`src/rtl/multicycle_control.sv`:
```
// Moore control FSM for the multicycle MIPS datapath: fetch/decode/execute/memory/writeback.
// Optional multi-cycle multiply wait state is built only when MUL_MULTICYCLE_EN is defined.
module multicycle_control #(
  parameter int unsigned MUL_LATENCY = 4
) (
  input  logic       clk,
  input  logic       rst,
  input  logic [5:0] Op,
  input  logic [5:0] Funct,
  input  logic       Zero,
  input  logic       mem_ready,
  output logic       IorD,
  output logic       MemRead,
  output logic       MemWrite,
  output logic       IRWrite,
  output logic       RegDst,
  output logic       MemtoReg,
  output logic       RegWrite,
  output logic       ALUSrcA,
  output logic [1:0] ALUSrcB,
  output logic [1:0] ALUOp,
  output logic [1:0] PCSrc,
  output logic       PCEn,
  output logic [3:0] State
);

  localparam int unsigned CNT_W = 4;

  localparam logic [5:0] OP_LW    = 6'b100011;
  localparam logic [5:0] OP_SW    = 6'b101011;
  localparam logic [5:0] OP_RTYPE = 6'b000000;
  localparam logic [5:0] OP_BEQ   = 6'b000100;
  localparam logic [5:0] OP_ADDI  = 6'b001000;
  localparam logic [5:0] OP_J     = 6'b000010;

  typedef enum logic [3:0] {
    FETCH   = 4'd0,
    DECODE  = 4'd1,
    MEMADR  = 4'd2,
    MEMRD   = 4'd3,
    MEMWB   = 4'd4,
    MEMWR   = 4'd5,
    EXECUTE = 4'd6,
    ALUWB   = 4'd7,
    BRANCH  = 4'd8,
    ADDIEX  = 4'd9,
    ADDIWB  = 4'd10,
    JUMP    = 4'd11,
    MULWAIT = 4'd12
  } state_e;

  state_e state_q, state_d;

`ifdef MUL_MULTICYCLE_EN
  localparam logic [5:0] FUNCT_MUL = 6'b011100;
  logic [CNT_W-1:0] cnt_q, cnt_d;
`else
  // Funct only steers the multiply path, which is not built here.
  logic unused_funct;
  assign unused_funct = ^Funct;
`endif

  // State and multiply counter registers
  always_ff @(posedge clk or posedge rst) begin
    if (rst) begin
      state_q <= FETCH;
`ifdef MUL_MULTICYCLE_EN
      cnt_q   <= '0;
`endif
    end else begin
      state_q <= state_d;
`ifdef MUL_MULTICYCLE_EN
      cnt_q   <= cnt_d;
`endif
    end
  end

  // Next-state logic
  always_comb begin
    state_d = FETCH;
`ifdef MUL_MULTICYCLE_EN
    cnt_d   = cnt_q;
`endif
    case (state_q)
      FETCH:   state_d = mem_ready ? DECODE : FETCH;
      DECODE: begin
        case (Op)
          OP_LW, OP_SW: state_d = MEMADR;
          OP_RTYPE:     state_d = EXECUTE;
          OP_BEQ:       state_d = BRANCH;
          OP_ADDI:      state_d = ADDIEX;
          OP_J:         state_d = JUMP;
          default:      state_d = FETCH;
        endcase
      end
      MEMADR:  state_d = (Op == OP_LW) ? MEMRD : MEMWR;
      MEMRD:   state_d = mem_ready ? MEMWB : MEMRD;
      MEMWB:   state_d = FETCH;
      MEMWR:   state_d = mem_ready ? FETCH : MEMWR;
      EXECUTE: begin
        state_d = ALUWB;
`ifdef MUL_MULTICYCLE_EN
        if (Op == OP_RTYPE && Funct == FUNCT_MUL) begin
          state_d = MULWAIT;
          cnt_d   = CNT_W'(MUL_LATENCY - 1);
        end
`endif
      end
      ALUWB:   state_d = FETCH;
      BRANCH:  state_d = FETCH;
      ADDIEX:  state_d = ADDIWB;
      ADDIWB:  state_d = FETCH;
      JUMP:    state_d = FETCH;
`ifdef MUL_MULTICYCLE_EN
      MULWAIT: begin
        if (cnt_q == '0) begin
          state_d = ALUWB;
        end else begin
          state_d = MULWAIT;
          cnt_d   = cnt_q - CNT_W'(1);
        end
      end
`endif
      default: state_d = FETCH;
    endcase
  end

  // Moore output decode; only mem_ready (FETCH) and Zero (BRANCH) pass through combinationally
  always_comb begin
    IorD     = 1'b0;
    MemRead  = 1'b0;
    MemWrite = 1'b0;
    IRWrite  = 1'b0;
    RegDst   = 1'b0;
    MemtoReg = 1'b0;
    RegWrite = 1'b0;
    ALUSrcA  = 1'b0;
    ALUSrcB  = 2'b00;
    ALUOp    = 2'b00;
    PCSrc    = 2'b00;
    PCEn     = 1'b0;
    case (state_q)
      FETCH: begin
        MemRead = 1'b1;
        ALUSrcB = 2'b01;
        IRWrite = mem_ready;
        PCEn    = mem_ready;
      end
      DECODE:  ALUSrcB = 2'b11;
      MEMADR: begin
        ALUSrcA = 1'b1;
        ALUSrcB = 2'b10;
      end
      MEMRD: begin
        MemRead = 1'b1;
        IorD    = 1'b1;
      end
      MEMWB: begin
        RegWrite = 1'b1;
        MemtoReg = 1'b1;
      end
      MEMWR: begin
        MemWrite = 1'b1;
        IorD     = 1'b1;
      end
      EXECUTE: begin
        ALUSrcA = 1'b1;
        ALUOp   = 2'b10;
      end
      ALUWB: begin
        RegWrite = 1'b1;
        RegDst   = 1'b1;
      end
      BRANCH: begin
        ALUSrcA = 1'b1;
        ALUOp   = 2'b01;
        PCSrc   = 2'b01;
        PCEn    = Zero;
      end
      ADDIEX: begin
        ALUSrcA = 1'b1;
        ALUSrcB = 2'b10;
      end
      ADDIWB:  RegWrite = 1'b1;
      JUMP: begin
        PCSrc = 2'b10;
        PCEn  = 1'b1;
      end
`ifdef MUL_MULTICYCLE_EN
      MULWAIT: begin
        ALUSrcA = 1'b1;
        ALUOp   = 2'b10;
      end
`endif
      default: ;
    endcase
  end

  assign State = state_q;

endmodule

```
`config.mk`:
```
export PLATFORM = ihp-sg13g2
export DESIGN_NAME = multicycle_control
export DESIGN_NICKNAME = d
export VERILOG_FILES = /design/src/rtl/multicycle_control.sv
export SDC_FILE = /design/constraint.sdc
export NUM_CORES = 1
export LEC_CHECK = 0
export BUFFER_PORTS_ARGS = -buffer_cell sg13g2_buf_2
export CORE_AREA = 22 22 85 88
export CTS_BUF_LIST = sg13g2_buf_2
export DETAILED_ROUTE_END_ITERATION = 12
export DIE_AREA = 0 0 107 110
export MAX_ROUTING_LAYER = Metal4
export SETUP_SLACK_MARGIN = 0.1
export SLEW_MARGIN = 20
export SYNTH_ARGS = -nofsm -noshare
export SYNTH_HDL_FRONTEND = slang
export SYNTH_SLANG_ARGS = --single-unit
```
`constraint.sdc`:
```
create_clock -name clk -period 0.95 [get_ports clk]
set_clock_uncertainty 0.05 [all_clocks]
set_input_delay 0.0475 -clock clk [delete_from_list [all_inputs] [get_ports clk]]
set_output_delay 0.0475 -clock clk [all_outputs]
set_load 0.005 [all_outputs]
```
# [Word-level counts from Yosys, hierarchy flattened]
# Index checks and enable logic that the tools add are counted.
[word_totals] reg_bits=4 latchBits=0 ram_bits=0 rom_bits=0 input_bits=16 output_inout_bits=19 elab_cells=43 mem_count=0
[op_classes] add_sub_neg=0 mul=0 div_mod_pow=0 n_lt_le_gt_ge=0 n_eq_ne=16 shifts=0 muxes=18 bitwise_logic=0 n_reduce_logical=8
[ops] operator="$pmux 4 s7" n=1
[ops] operator="$pmux 4 s5" n=1
[ops] operator="$eq 4x3->1 const B" n=4
[ops] operator="$eq 4x4->1 const B" n=4
[ops] operator="$eq 6x6->1 const B" n=2
[ops] operator="$mux 1" n=9
[ops] operator="$mux 3" n=3
[ops] operator="$eq 4x2->1 const B" n=2
[ops] operator="$pmux 2 s2" n=2
[ops] operator="$reduce_or 2->1" n=4
[ops] operator="$eq 6x2->1 const B" n=1
[ops] operator="$eq 6x3->1 const B" n=1
[ops] operator="$eq 6x4->1 const B" n=1
[ops] operator="$logic_not 6->1" n=1
[ops] operator="$pmux 2 s3" n=1
[ops] operator="$eq 4x1->1 const B" n=1
[ops] operator="$logic_not 4->1" n=1
[ops] operator="$reduce_or 4->1" n=1
[ops] operator="$pmux 1 s3" n=1
[ops] operator="$reduce_or 3->1" n=1

# [Depth between registers and ports, before layout]
# Gate-level depths: netlist (run 1).
[logic_depth] depth_word=4 ltp_mapped=5

# [Worst setup path after synthesis (run 1)]
# Ideal clock, no wire load.
[synth_path] path_kind="register to register" from="register state_q[0] (netlist: State[0])" to="register state_q[2] (netlist: State[2])" arrival_ns=0.625 required_time_ns=0.777 path_slack_ns=0.153 stages_incl_launch_ff=6 cell_sequence="dfrbpq_1 buf_8 nand2b_2 nor3_2 a221oi_1 a21oi_2"
[synth_via] elab_chain_cells=2 word_cells_on_any_way=8 classes_between="eq/ne (6); mux (1); reduce/logical (1)"
[synth_rtl] element="start: declaration" line_no="52" rtl="state_e state_q, state_d;"
[synth_rtl] element="start signal: assignment" line_no="71" rtl="state_q <= state_d;"
[synth_rtl] element="$eq 4x4->1 (tied with other cells)" line_no="84" rtl="case (state_q)"
[synth_rtl] element="$pmux 4 s7 (*)" line_no="84"
[synth_rtl] element="via state_d[2]" line_no="52"
# The timed path passes the listed nets; every way through them passes the cells marked *.

# [Final worst setup path (run 1)]
[layout_path] from="register state_q[1] (netlist: State[1])" to="output ALUSrcB[1]"
[layout_via] elab_chain_cells=3 word_cells_on_any_way=6 classes_between="eq/ne (3); mux (1); reduce/logical (2)"
[layout_rtl] element="$eq 4x4->1 / $eq 4x2->1 (equally long branches)" line_no="142" rtl="case (state_q)"
[layout_rtl] element="$reduce_or 2->1 (no source line)"
[layout_rtl] element="$pmux 2 s3 (*)" line_no="142"
[layout_rtl] element="end: declaration" line_no="20" rtl="output logic [1:0] ALUSrcB,"
# Mark *: on every way between the ends. The rest lies on a longest branch, timed or not.

==> results of run 1 <==
-- Yosys cell counts --
library cell,instances
dfrbpq_1,4
a21oi_1,2
nor3_1,4
nor4_1,2
buf_2,1
nand2b_1,4
a21o_1,2
or2_1,2
nor2_1,11
nand4_1,1
o21ai_1,7
buf_1,2
a221oi_1,2
nand2_2,1
a21oi_2,1
nand2b_2,2
and3_1,2
inv_1,4
xnor2_1,2
nand3_1,3
nor2b_1,3
nand2_1,2
nor4_2,2
and2_1,2
buf_4,1
nor3_2,1
nand3b_1,1
buf_8,1
-- how the worst max path moves through the flow --
stage	endpoint	from	cells past startpoint	slack, ns
2_1_floorplan	State[2]	State[0]	5	0.15
6_report	ALUSrcB[1]	State[1]	5	0.01
5_1_grt	ALUSrcB[1]	State[1]	5	-0.04
3_5_place_dp	State[0]	State[0]	4	0.08
4_1_cts	State[2]	State[0]	6	0.04
3_3_place_gp	State[0]	State[0]	4	0.1
-- cells by family after synthesis --
family	count (synthesis)	share of synthesized area (%)
buffers and inverters	9	9.41
AO/OA/AOI/OAI	14	17.0
XOR/XNOR	2	3.27
AND/OR/NAND/NOR	43	48.3
flip-flops	4	22.1
-- what timing repair did --
action / CTS / global route
setup buffers: 11 / 2
pin swaps: 7 / 7
hold endpoints to repair: 0 / 0
gates cloned: 0 / 0
resized for setup: 15 / 14
endpoints found under the setup margin: 17 / 17
-- final cells by class --
type	count	area [sq um]	share of cell area (%)
flip-flops and latches	4	203	14.2
multi-input cells	59	651	45.4
repair buffers	51	528	36.8
inverters	4	23.6	1.65
clock buffers	3	27.2	1.90
-- per-layer routing --
| metal | global-route usage [%] | vias to the layer above | wire (microns) |
|---|---|---|---|
| Metal5 | - | - | 0 |
| Metal4 | 0 | 0 | 26 |
| Metal3 | 4.20 | 10 | 999 |
| Metal2 | 9.84 | 273 | 1720 |
| Metal1 | - | 351 | - |
-- critical path, cell delays in order, from the launching register on --
cell      delay, ns
dfrbpq_2       0.21
buf_2          0.09
nand2b_2       0.08
nand2b_2       0.15
a21oi_2        0.08
buf_2          0.09
-- power by group --
| part | internal (mW) | switching, mW | total, mW |
|---|---|---|---|
| Combinational | 0.514 | 0.357 | 0.871 |
| Sequential | 0.300 | 0.0529 | 0.352 |
| Clock | 0.0617 | 0.0479 | 0.110 |
-- stage by stage --
| stage | TNS [ns] | setup slack [ns] | cell area [sq um] |
|---|---|---|---|
| after floorplan | 0 | 0.153 | 887 |
| after global placement | 0 | 0.0978 | 1160 |
| after detailed placement | 0 | 0.0841 | 1160 |
| after CTS | 0 | 0.0428 | 1350 |
| after global routing | -0.132 | -0.0438 | 1430 |
| final | 0 | 0.0135 | 1430 |
==> flow_metrics.py, run 1 <==
metrics = {
    "power_and_ir_drop": {
        "vdd_drop_max_uv": 6450,
        "power.density_nw_per_um2": 930,
        "p_total_mw": 1.33,
        "power.leakage_nw": 169,
    },
    "sta": {
        "timing_hold_violations_final": 0,
        "max_freq_mhz": 1070,
        "tightest_slew_ns": 0.206,
        "fin_crit_ns": 0.936,
        "worst_hold_slack_ns": 0.120,
        "slew_viol_final": 0,
        "rsz0062_at_grt": "true",
        "timing.slew.headroom_pct": 91.8,
        "min_period_over_period_pct": 98.6,
        "setup_violations": 0,
        "drv_fanout": 0,
    },
    "finish": {
        "layout.cells.most_common": "buf_2",
        "nets": 139,
        "largest_register_ffs": 4,
        "fillers": 290,
        "antenna_cells": 0,
        "final_util_pct": 35.5,
        "final_cell_mix": "36 x buf_2, 12 x buf_1, 7 x nor2_1, 7 x o21ai_1, 6 x buf_8",
        "drive_above_1_share_pct": 52.9,
        "area_growth_syn_to_layout_pct": 61.6,
        "fin_cells": 121,
    },
    "place": {
        "port_buffers": 28,
        "dp_hpwl_microns": 2050,
        "place_inst": 105,
        "gp_congestion": 0.655,
    },
    "floorplan": {
        "core_area_sq_um": 4040,
        "num_rows": 17,
        "die_area_sq_um": 11800,
        "nWellTaps": 0,
        "chipWidth_microns": 107,
        "initial_core_util_pct": 22.0,
        "die_y_microns": 110,
        "io_pins": 35,
    },
    "global_routing": {
        "antenna_found_initial": 0,
        "first_global_vias": 670,
        "grt-ovfl-total": 0,
        "grt_pass1_wl_microns": 4310,
        "grt_max_degree": 9,
        "groute.usage.overall_pct": 4.64,
    },
    "worst_setup_path": {
        "start_kind": "register",
        "r2r_setup_slack_ns": 0.03,
        "arrival_ns": 0.84,
        "worstReg2RegStart": "State[0]",
        "r2r-end": "State[2]",
        "critPathCaptureType": "primary output",
        "critPathMaxFanout": 4,
        "cp.required_ns": 0.85,
        "critPathKind": "register to primary output",
        "r2r_cells": 6,
    },
    "route": {
        "antenna_left": 0,
        "firstDrtPassIters": 4,
        "drt_iter0_markers": 58,
        "vias": 634,
        "finalWirelength_microns": 2750,
        "post-route-drc-count": 0,
        "via_per_inst": 5.24,
        "wl_per_cell_microns": 22.7,
    },
    "yosys": {
        "ys_seq_area_share_pct": 22.1,
        "syn_area_per_cell_sq_um": 12.3,
        "ys_ff_latch": 4,
        "synth_top_area_cell": "dfrbpq_1",
        "yosysWarnings": 1,
        "synth_cell_types": 28,
        "synth_area_leaders": "dfrbpq_1 22%, nor2_1 9.0%, o21ai_1 7.2%",
        "synth_top_area_share_pct": 22.1,
        "syn_nets": 88,
        "syn_inst": 72,
        "synth_area_sq_um": 887,
    },
    "status": {
        "status": "finished clean",
    },
    "job": {
        "maxCapViolCount": 0,
    },
    "cts": {
        "root_buffer": "buf_2",
        "insertion_delay_ns": 0.14,
        "path_clk_slew_ns": 0.04,
        "cts_buffer_depth": 2,
        "cts_tree": "done",
        "ctsHoldBuffers": 0,
        "numCtsBuffers": 3,
        "htree_levels": 1,
        "cts_sinks": 4,
    },
    "worst_hold_path": {
        "hold_class": "primary input to async pin",
    },
}
No activity file was read; power rests on OpenSTA's default activity.
==> run 2: changes to the inputs <==
--- a/config.mk
+++ b/config.mk
@@ -11,7 +11,6 @@
 export DETAILED_ROUTE_END_ITERATION = 12
 export DIE_AREA = 0 0 107 110
 export MAX_ROUTING_LAYER = Metal4
-export SETUP_SLACK_MARGIN = 0.1
 export SLEW_MARGIN = 20
 export SYNTH_ARGS = -nofsm -noshare
 export SYNTH_HDL_FRONTEND = slang
==> run 2 against run 1 <==
Compared with the run above: cell count fell by 3.3%; sequential power is essentially flat; design area fell by 8.6%; setup slack better by 0.017 ns; combinational power fell by 20%; critical endpoint is now PCEn; highest routed layer unchanged.
==> flow_metrics.py, run 2 (synthesis gave the netlist of run 1 again) <==
metrics = {
    "status": {
        "status": "finished clean",
    },
    "floorplan": {
        "core_area_sq_um": 4040,
        "die_y_microns": 110,
        "initial_core_util_pct": 22.0,
        "io_pins": 35,
        "die_area_sq_um": 11800,
        "chipWidth_microns": 107,
        "nWellTaps": 0,
        "num_rows": 17,
    },
    "sta": {
        "slew_viol_final": 0,
        "rsz0062_at_grt": "true",
        "max_freq_mhz": 1090,
        "setup_violations": 0,
        "min_period_over_period_pct": 96.8,
        "worst_hold_slack_ns": 0.120,
        "drv_fanout": 0,
        "tightest_slew_ns": 0.206,
        "timing.slew.headroom_pct": 91.8,
        "fin_crit_ns": 0.920,
        "timing_hold_violations_final": 0,
    },
    "worst_setup_path": {
        "cp.depth": 6,
        "critPathKind": "register to primary output",
        "critPathMaxFanout": 6,
        "path_cells": "buf_8, and2_2, a21o_1, a21oi_1, nor2_1, buf_2",
        "critPathCaptureType": "primary output",
        "start_kind": "register",
        "worstReg2RegStart": "State[1]",
        "path_delay_family": "flip-flops",
        "cp.buffers_inverters": 2,
        "cp_slowest_cell": "dfrbpq_2",
        "cp.required_ns": 0.85,
        "cp-startpoint": "State[0]",
        "arrival_ns": 0.82,
        "cpPeakStageDelay_ns": 0.22,
        "r2r_cells": 5,
    },
    "place": {
        "gp_congestion": 0.655,
        "dp_hpwl_microns": 2050,
        "port_buffers": 28,
    },
    "cts": {
        "cts_tree": "done",
        "ctsHoldBuffers": 0,
        "cts_sinks": 4,
        "insertion_delay_ns": 0.14,
        "htree_levels": 1,
        "cts_buffer_depth": 2,
        "path_clk_slew_ns": 0.03,
        "numCtsBuffers": 3,
        "root_buffer": "buf_2",
    },
    "finish": {
        "antenna_cells": 0,
        "drive_above_1_share_pct": 43.6,
        "largest_register_ffs": 4,
        "nets": 135,
        "area_growth_syn_to_layout_pct": 47.6,
        "final_cell_mix": "32 x buf_2, 16 x buf_1, 10 x nor2_1, 7 x o21ai_1, 4 x nor3_1",
        "layout.cells.most_common": "buf_2",
    },
    "power_and_ir_drop": {
        "vdd_drop_max_uv": 6030,
        "p_clk_share_pct": 9.3,
        "power.leakage_nw": 174,
        "p_int_mw": 0.748,
        "p_total_mw": 1.15,
        "sw_frac_of_total_pct": 34.8,
        "pwr-share-seq_pct": 30.4,
        "p_comb_share_pct": 60.4,
        "p_sw_mw": 0.400,
        "power.density_nw_per_um2": 876,
    },
    "worst_hold_path": {
        "hold_class": "primary input to async pin",
    },
    "route": {
        "wl_per_cell_microns": 22.0,
        "finalWirelength_microns": 2570,
        "firstDrtPassIters": 4,
        "antenna_left": 0,
        "post-route-drc-count": 0,
        "drt_iter0_markers": 62,
        "vias": 624,
        "via_per_inst": 5.33,
    },
    "global_routing": {
        "groute.usage.overall_pct": 4.07,
        "grt-ovfl-total": 0,
        "antenna_found_initial": 0,
        "grt_max_degree": 9,
        "grt_pass1_wl_microns": 3760,
        "first_global_vias": 625,
    },
    "job": {
        "maxCapViolCount": 0,
    },
}
-- run 2: cell types whose count changed in the layout (fill, tap and decap cells not counted), moves of 3 or more --
cell / delta
nor2_2: -3
buf_1: +4
buf_8: -4
nor2_1: +3
buf_2: -4
-- run 2: power by group through the flow --
stage,logic [mW],clock network [mW],registers (mW)
after floorplan,0.373,0,0.320
after global placement,0.584,0,0.343
after detailed placement,0.592,0,0.344
after CTS,0.612,0.107,0.347
after global routing,0.766,0.116,0.354
final,0.693,0.106,0.349
-- run 2: area by class of cell --
| class | count | area (sq um) |
|---|---|---|
| repair buffers | 47 | 426 |
| multi-input cells | 59 | 631 |
| inverters | 4 | 23.6 |
| fillers | 295 | 2730 |
| flip-flops and latches | 4 | 201 |
| clock buffers | 3 | 27.2 |
-- run 2: path summary, 6_finish.rpt --
kind | endpoint | slack [ns]
worst max-delay path | PCEn | 0.03
worst min-delay path | State[0] | 0.12
worst max register to register | State[2] | 0.04
worst min register to register | State[1] | 0.32
max in group asynchronous | State[3] | 0.71
min in group clk | State[1] | 0.14
-- run 2: per-layer routing --
layer | routed length (microns) | part of all wire (%) | vias to the layer above | global-route usage [%]
Metal3 | 985 | 38 | 12 | 4.08
Metal2 | 1550 | 60 | 270 | 8.13
Metal5 | 0 | 0 | - | -
Metal1 | - | - | 342 | -
Metal4 | 43 | 1.7 | 0 | 0
-- run 2: timing repair --
action	4_1_cts	5_1_grt
endpoints found under the setup margin	8	13
pin swaps	0	4
endpoints found under the hold margin	0	0
setup buffers	1	8
resized for setup	3	10
-- run 2: per-stage QoR --
step / util, % / setup TNS, ns / instance area (sq um) / cells / worst slack, ns
after floorplan: - / 0 / 887 / 72 / 0.153
after global placement: 28.6 / 0 / 1160 / 105 / 0.0978
after detailed placement: 28.6 / 0 / 1160 / 105 / 0.0841
after CTS: 29.9 / -0.0184 / 1210 / 109 / -0.00733
after global routing: 32.4 / -0.145 / 1310 / 117 / -0.0384
final: 32.4 / 0 / 1310 / 117 / 0.0304
==> run 3: changes to the inputs <==
--- a/config.mk
+++ b/config.mk
@@ -5,6 +5,7 @@
 export SDC_FILE = /design/constraint.sdc
 export NUM_CORES = 1
 export LEC_CHECK = 0
+export ABC_AREA = 1
 export BUFFER_PORTS_ARGS = -buffer_cell sg13g2_buf_2
 export CORE_AREA = 22 22 85 88
 export CTS_BUF_LIST = sg13g2_buf_2
==> run 3 against run 2 <==
Compared with the run above: power fell by 41%; non-clock buffer count down 13; synthesized cell count is 18% higher; setup slack got worse by 0.0013 ns; flip-flop and latch count unchanged; first-iteration DRC count decreased by 65%; wire length shrank 8.0%; core utilization fell by 2.5 points; clock power decreased by 6%; cell count increased by 3.4%; sequential power is 17% lower; critical endpoint is now State[2]; largest cell class unchanged.
==> flow_metrics.py, run 3 <==
metrics = {
    "status": {
        "status": "finished clean",
    },
    "sta": {
        "final.setup.worst_slack_ns": 0.0291,
        "timing.slew.headroom_pct": 94.7,
        "timing_hold_violations_final": 0,
        "setup_violations": 0,
        "drv_fanout": 0,
        "max_freq_mhz": 1090,
        "slew_viol_final": 0,
        "fin_crit_ns": 0.921,
        "tightest_slew_ns": 0.133,
        "min_period_over_period_pct": 96.9,
        "tns_ns": 0,
    },
    "yosys": {
        "synth_cell_types": 16,
        "syn_area_per_cell_sq_um": 10.3,
        "synth_top_area_cell": "dfrbpq_1",
        "ys_seq_area_share_pct": 22.5,
        "synth_top_area_share_pct": 22.5,
        "synth_area_sq_um": 873,
        "syn_nets": 101,
        "ys_ff_latch": 4,
        "synth_ff_type": "dfrbpq_1",
        "yosysWarnings": 1,
        "synth.most_common_cell": "nor2_1",
        "syn_inst": 85,
        "synth_area_leaders": "dfrbpq_1 22%, nor2_1 15%, nand2_1 13%",
        "synth_commonest_cells": "18 x nor2_1, 16 x nand2_1, 8 x inv_1",
    },
    "cts": {
        "numCtsBuffers": 3,
        "cts_tree": "done",
        "path_clk_slew_ns": 0.03,
        "insertion_delay_ns": 0.13,
        "ctsHoldBuffers": 0,
        "root_buffer": "buf_2",
        "cts_sinks": 4,
        "cts_buffer_depth": 2,
        "htree_levels": 1,
    },
    "route": {
        "via_per_inst": 4.72,
        "wl_per_cell_microns": 19.6,
        "finalWirelength_microns": 2370,
        "drt_iter0_markers": 22,
        "wl_metal4_microns": 0,
        "antenna_left": 0,
        "vias": 571,
        "post-route-drc-count": 0,
        "wl_metal2_microns": 1340,
        "firstDrtPassIters": 4,
        "wl_metal3_microns": 1030,
    },
    "power_and_ir_drop": {
        "p_total_mw": 0.673,
        "vdd_drop_max_uv": 5040,
        "power.leakage_nw": 177,
        "power.density_nw_per_um2": 556,
    },
    "worst_hold_path": {
        "hold_path_startpoint": "Op[4]",
        "hold_class": "primary input to register",
    },
    "finish": {
        "largest_register_ffs": 4,
        "layout.cells.most_common": "buf_2",
        "drive_above_1_share_pct": 49.6,
        "nets": 139,
        "final_cell_mix": "32 x buf_2, 16 x nand2_1, 15 x nor2_1, 8 x nor2_2",
        "antenna_cells": 0,
        "final_area_sq_um": 1210,
        "area_growth_syn_to_layout_pct": 38.7,
    },
    "floorplan": {
        "die_y_microns": 110,
        "chipWidth_microns": 107,
        "die_area_sq_um": 11800,
        "nWellTaps": 0,
        "initial_core_util_pct": 21.6,
        "core_area_sq_um": 4040,
        "io_pins": 35,
        "num_rows": 17,
    },
    "worst_setup_path": {
        "critPathKind": "register to register",
        "start_kind": "register",
        "arrival_ns": 0.89,
        "critPathCaptureType": "register",
        "critPathMaxFanout": 5,
        "cp.required_ns": 0.92,
        "r2r_setup_slack_ns": 0.03,
        "worstReg2RegStart": "State[2]",
        "cp-startpoint": "State[2]",
    },
    "global_routing": {
        "groute.usage.overall_pct": 3.88,
        "antenna_found_initial": 0,
        "grt-ovfl-total": 0,
        "grt_max_degree": 8,
        "grt_pass1_wl_microns": 3600,
        "first_global_vias": 614,
    },
    "place": {
        "dp_hpwl_microns": 2040,
        "post_dp_cell_area_sq_um": 1120,
        "port_buffers": 28,
        "pre_cts_ws_ns": 0.106,
        "gp_congestion": 0.632,
    },
    "job": {
        "maxCapViolCount": 0,
    },
}
[run 3: cell types whose count changed in the layout (fill, tap and decap cells not counted), moves of 3 or more]
| cell | change |
|---|---|
| nand2_1 | +15 |
| buf_1 | -11 |
| nor2_2 | +7 |
| inv_2 | +6 |
| nand2_2 | +5 |
| nor2_1 | +5 |
| inv_1 | +4 |
| a21oi_1 | +3 |
| o21ai_1 | -3 |
[run 3: layout make-up]
type	count	area [sq um]
clock buffer	3	27.2
inverter	14	88.9
timing repair buffer	34	299
multi-input combinational	66	593
fill	310	2830
sequential	4	201
[run 3: worst max-delay path, stage by stage (launching register included)]
cell and delay (ns):
dfrbpq_1 0.21, nor2_2 0.08, buf_2 0.11, buf_1 0.08, nand2_2 0.07, nor3_2 0.10, nor2_1 0.06, nand2_1 0.05
[run 3: layer usage]
metal | GRT usage (%) | vias up | share of wire [%]
Metal3 | 4.24 | 0 | 43
Metal1 | - | 335 | -
Metal5 | - | - | 0
Metal4 | 0 | 0 | 0
Metal2 | 7.31 | 236 | 57
[run 3: through the flow]
stage                     util (%)  std cells  hold slack, ns
after floorplan                  -         85           0.127
after global placement        27.7        112           0.252
after global routing          30.0        121           0.143
final                         30.0        121           0.122
after CTS                     28.5        115           0.124
after detailed placement      27.7        112           0.256
[run 3: kinds of logic after synthesis]
family | after synthesis | share of synthesized area (%)
buffers and inverters | 15 | 10.8
AOI/OAI and AO/OA | 8 | 8.32
DFF | 4 | 22.5
and+or+nand+nor | 58 | 58.4
[run 3: what timing repair did]
item,4_1_cts,5_1_grt
setup buffers,0,6
pin swaps,0,4
resized for setup,2,5
setup endpoints to repair,3,5
gates cloned,0,0
[run 3: path summary, 6_finish.rpt]
kind	cells past startpoint	to
setup / recovery	7	State[2]
hold reg to reg	4	State[3]
hold / removal	4	State[1]
min in group asynchronous	2	State[1]
max in group asynchronous	2	State[0]
setup reg to reg	7	State[2]
[run 3: report_power, final]
part / switching (mW) / internal (mW) / total [mW]
clock: 0.0385 / 0.0614 / 0.100
combinational: 0.157 / 0.125 / 0.282
sequential: 0.0263 / 0.264 / 0.291
total: 0.222 / 0.451 / 0.673
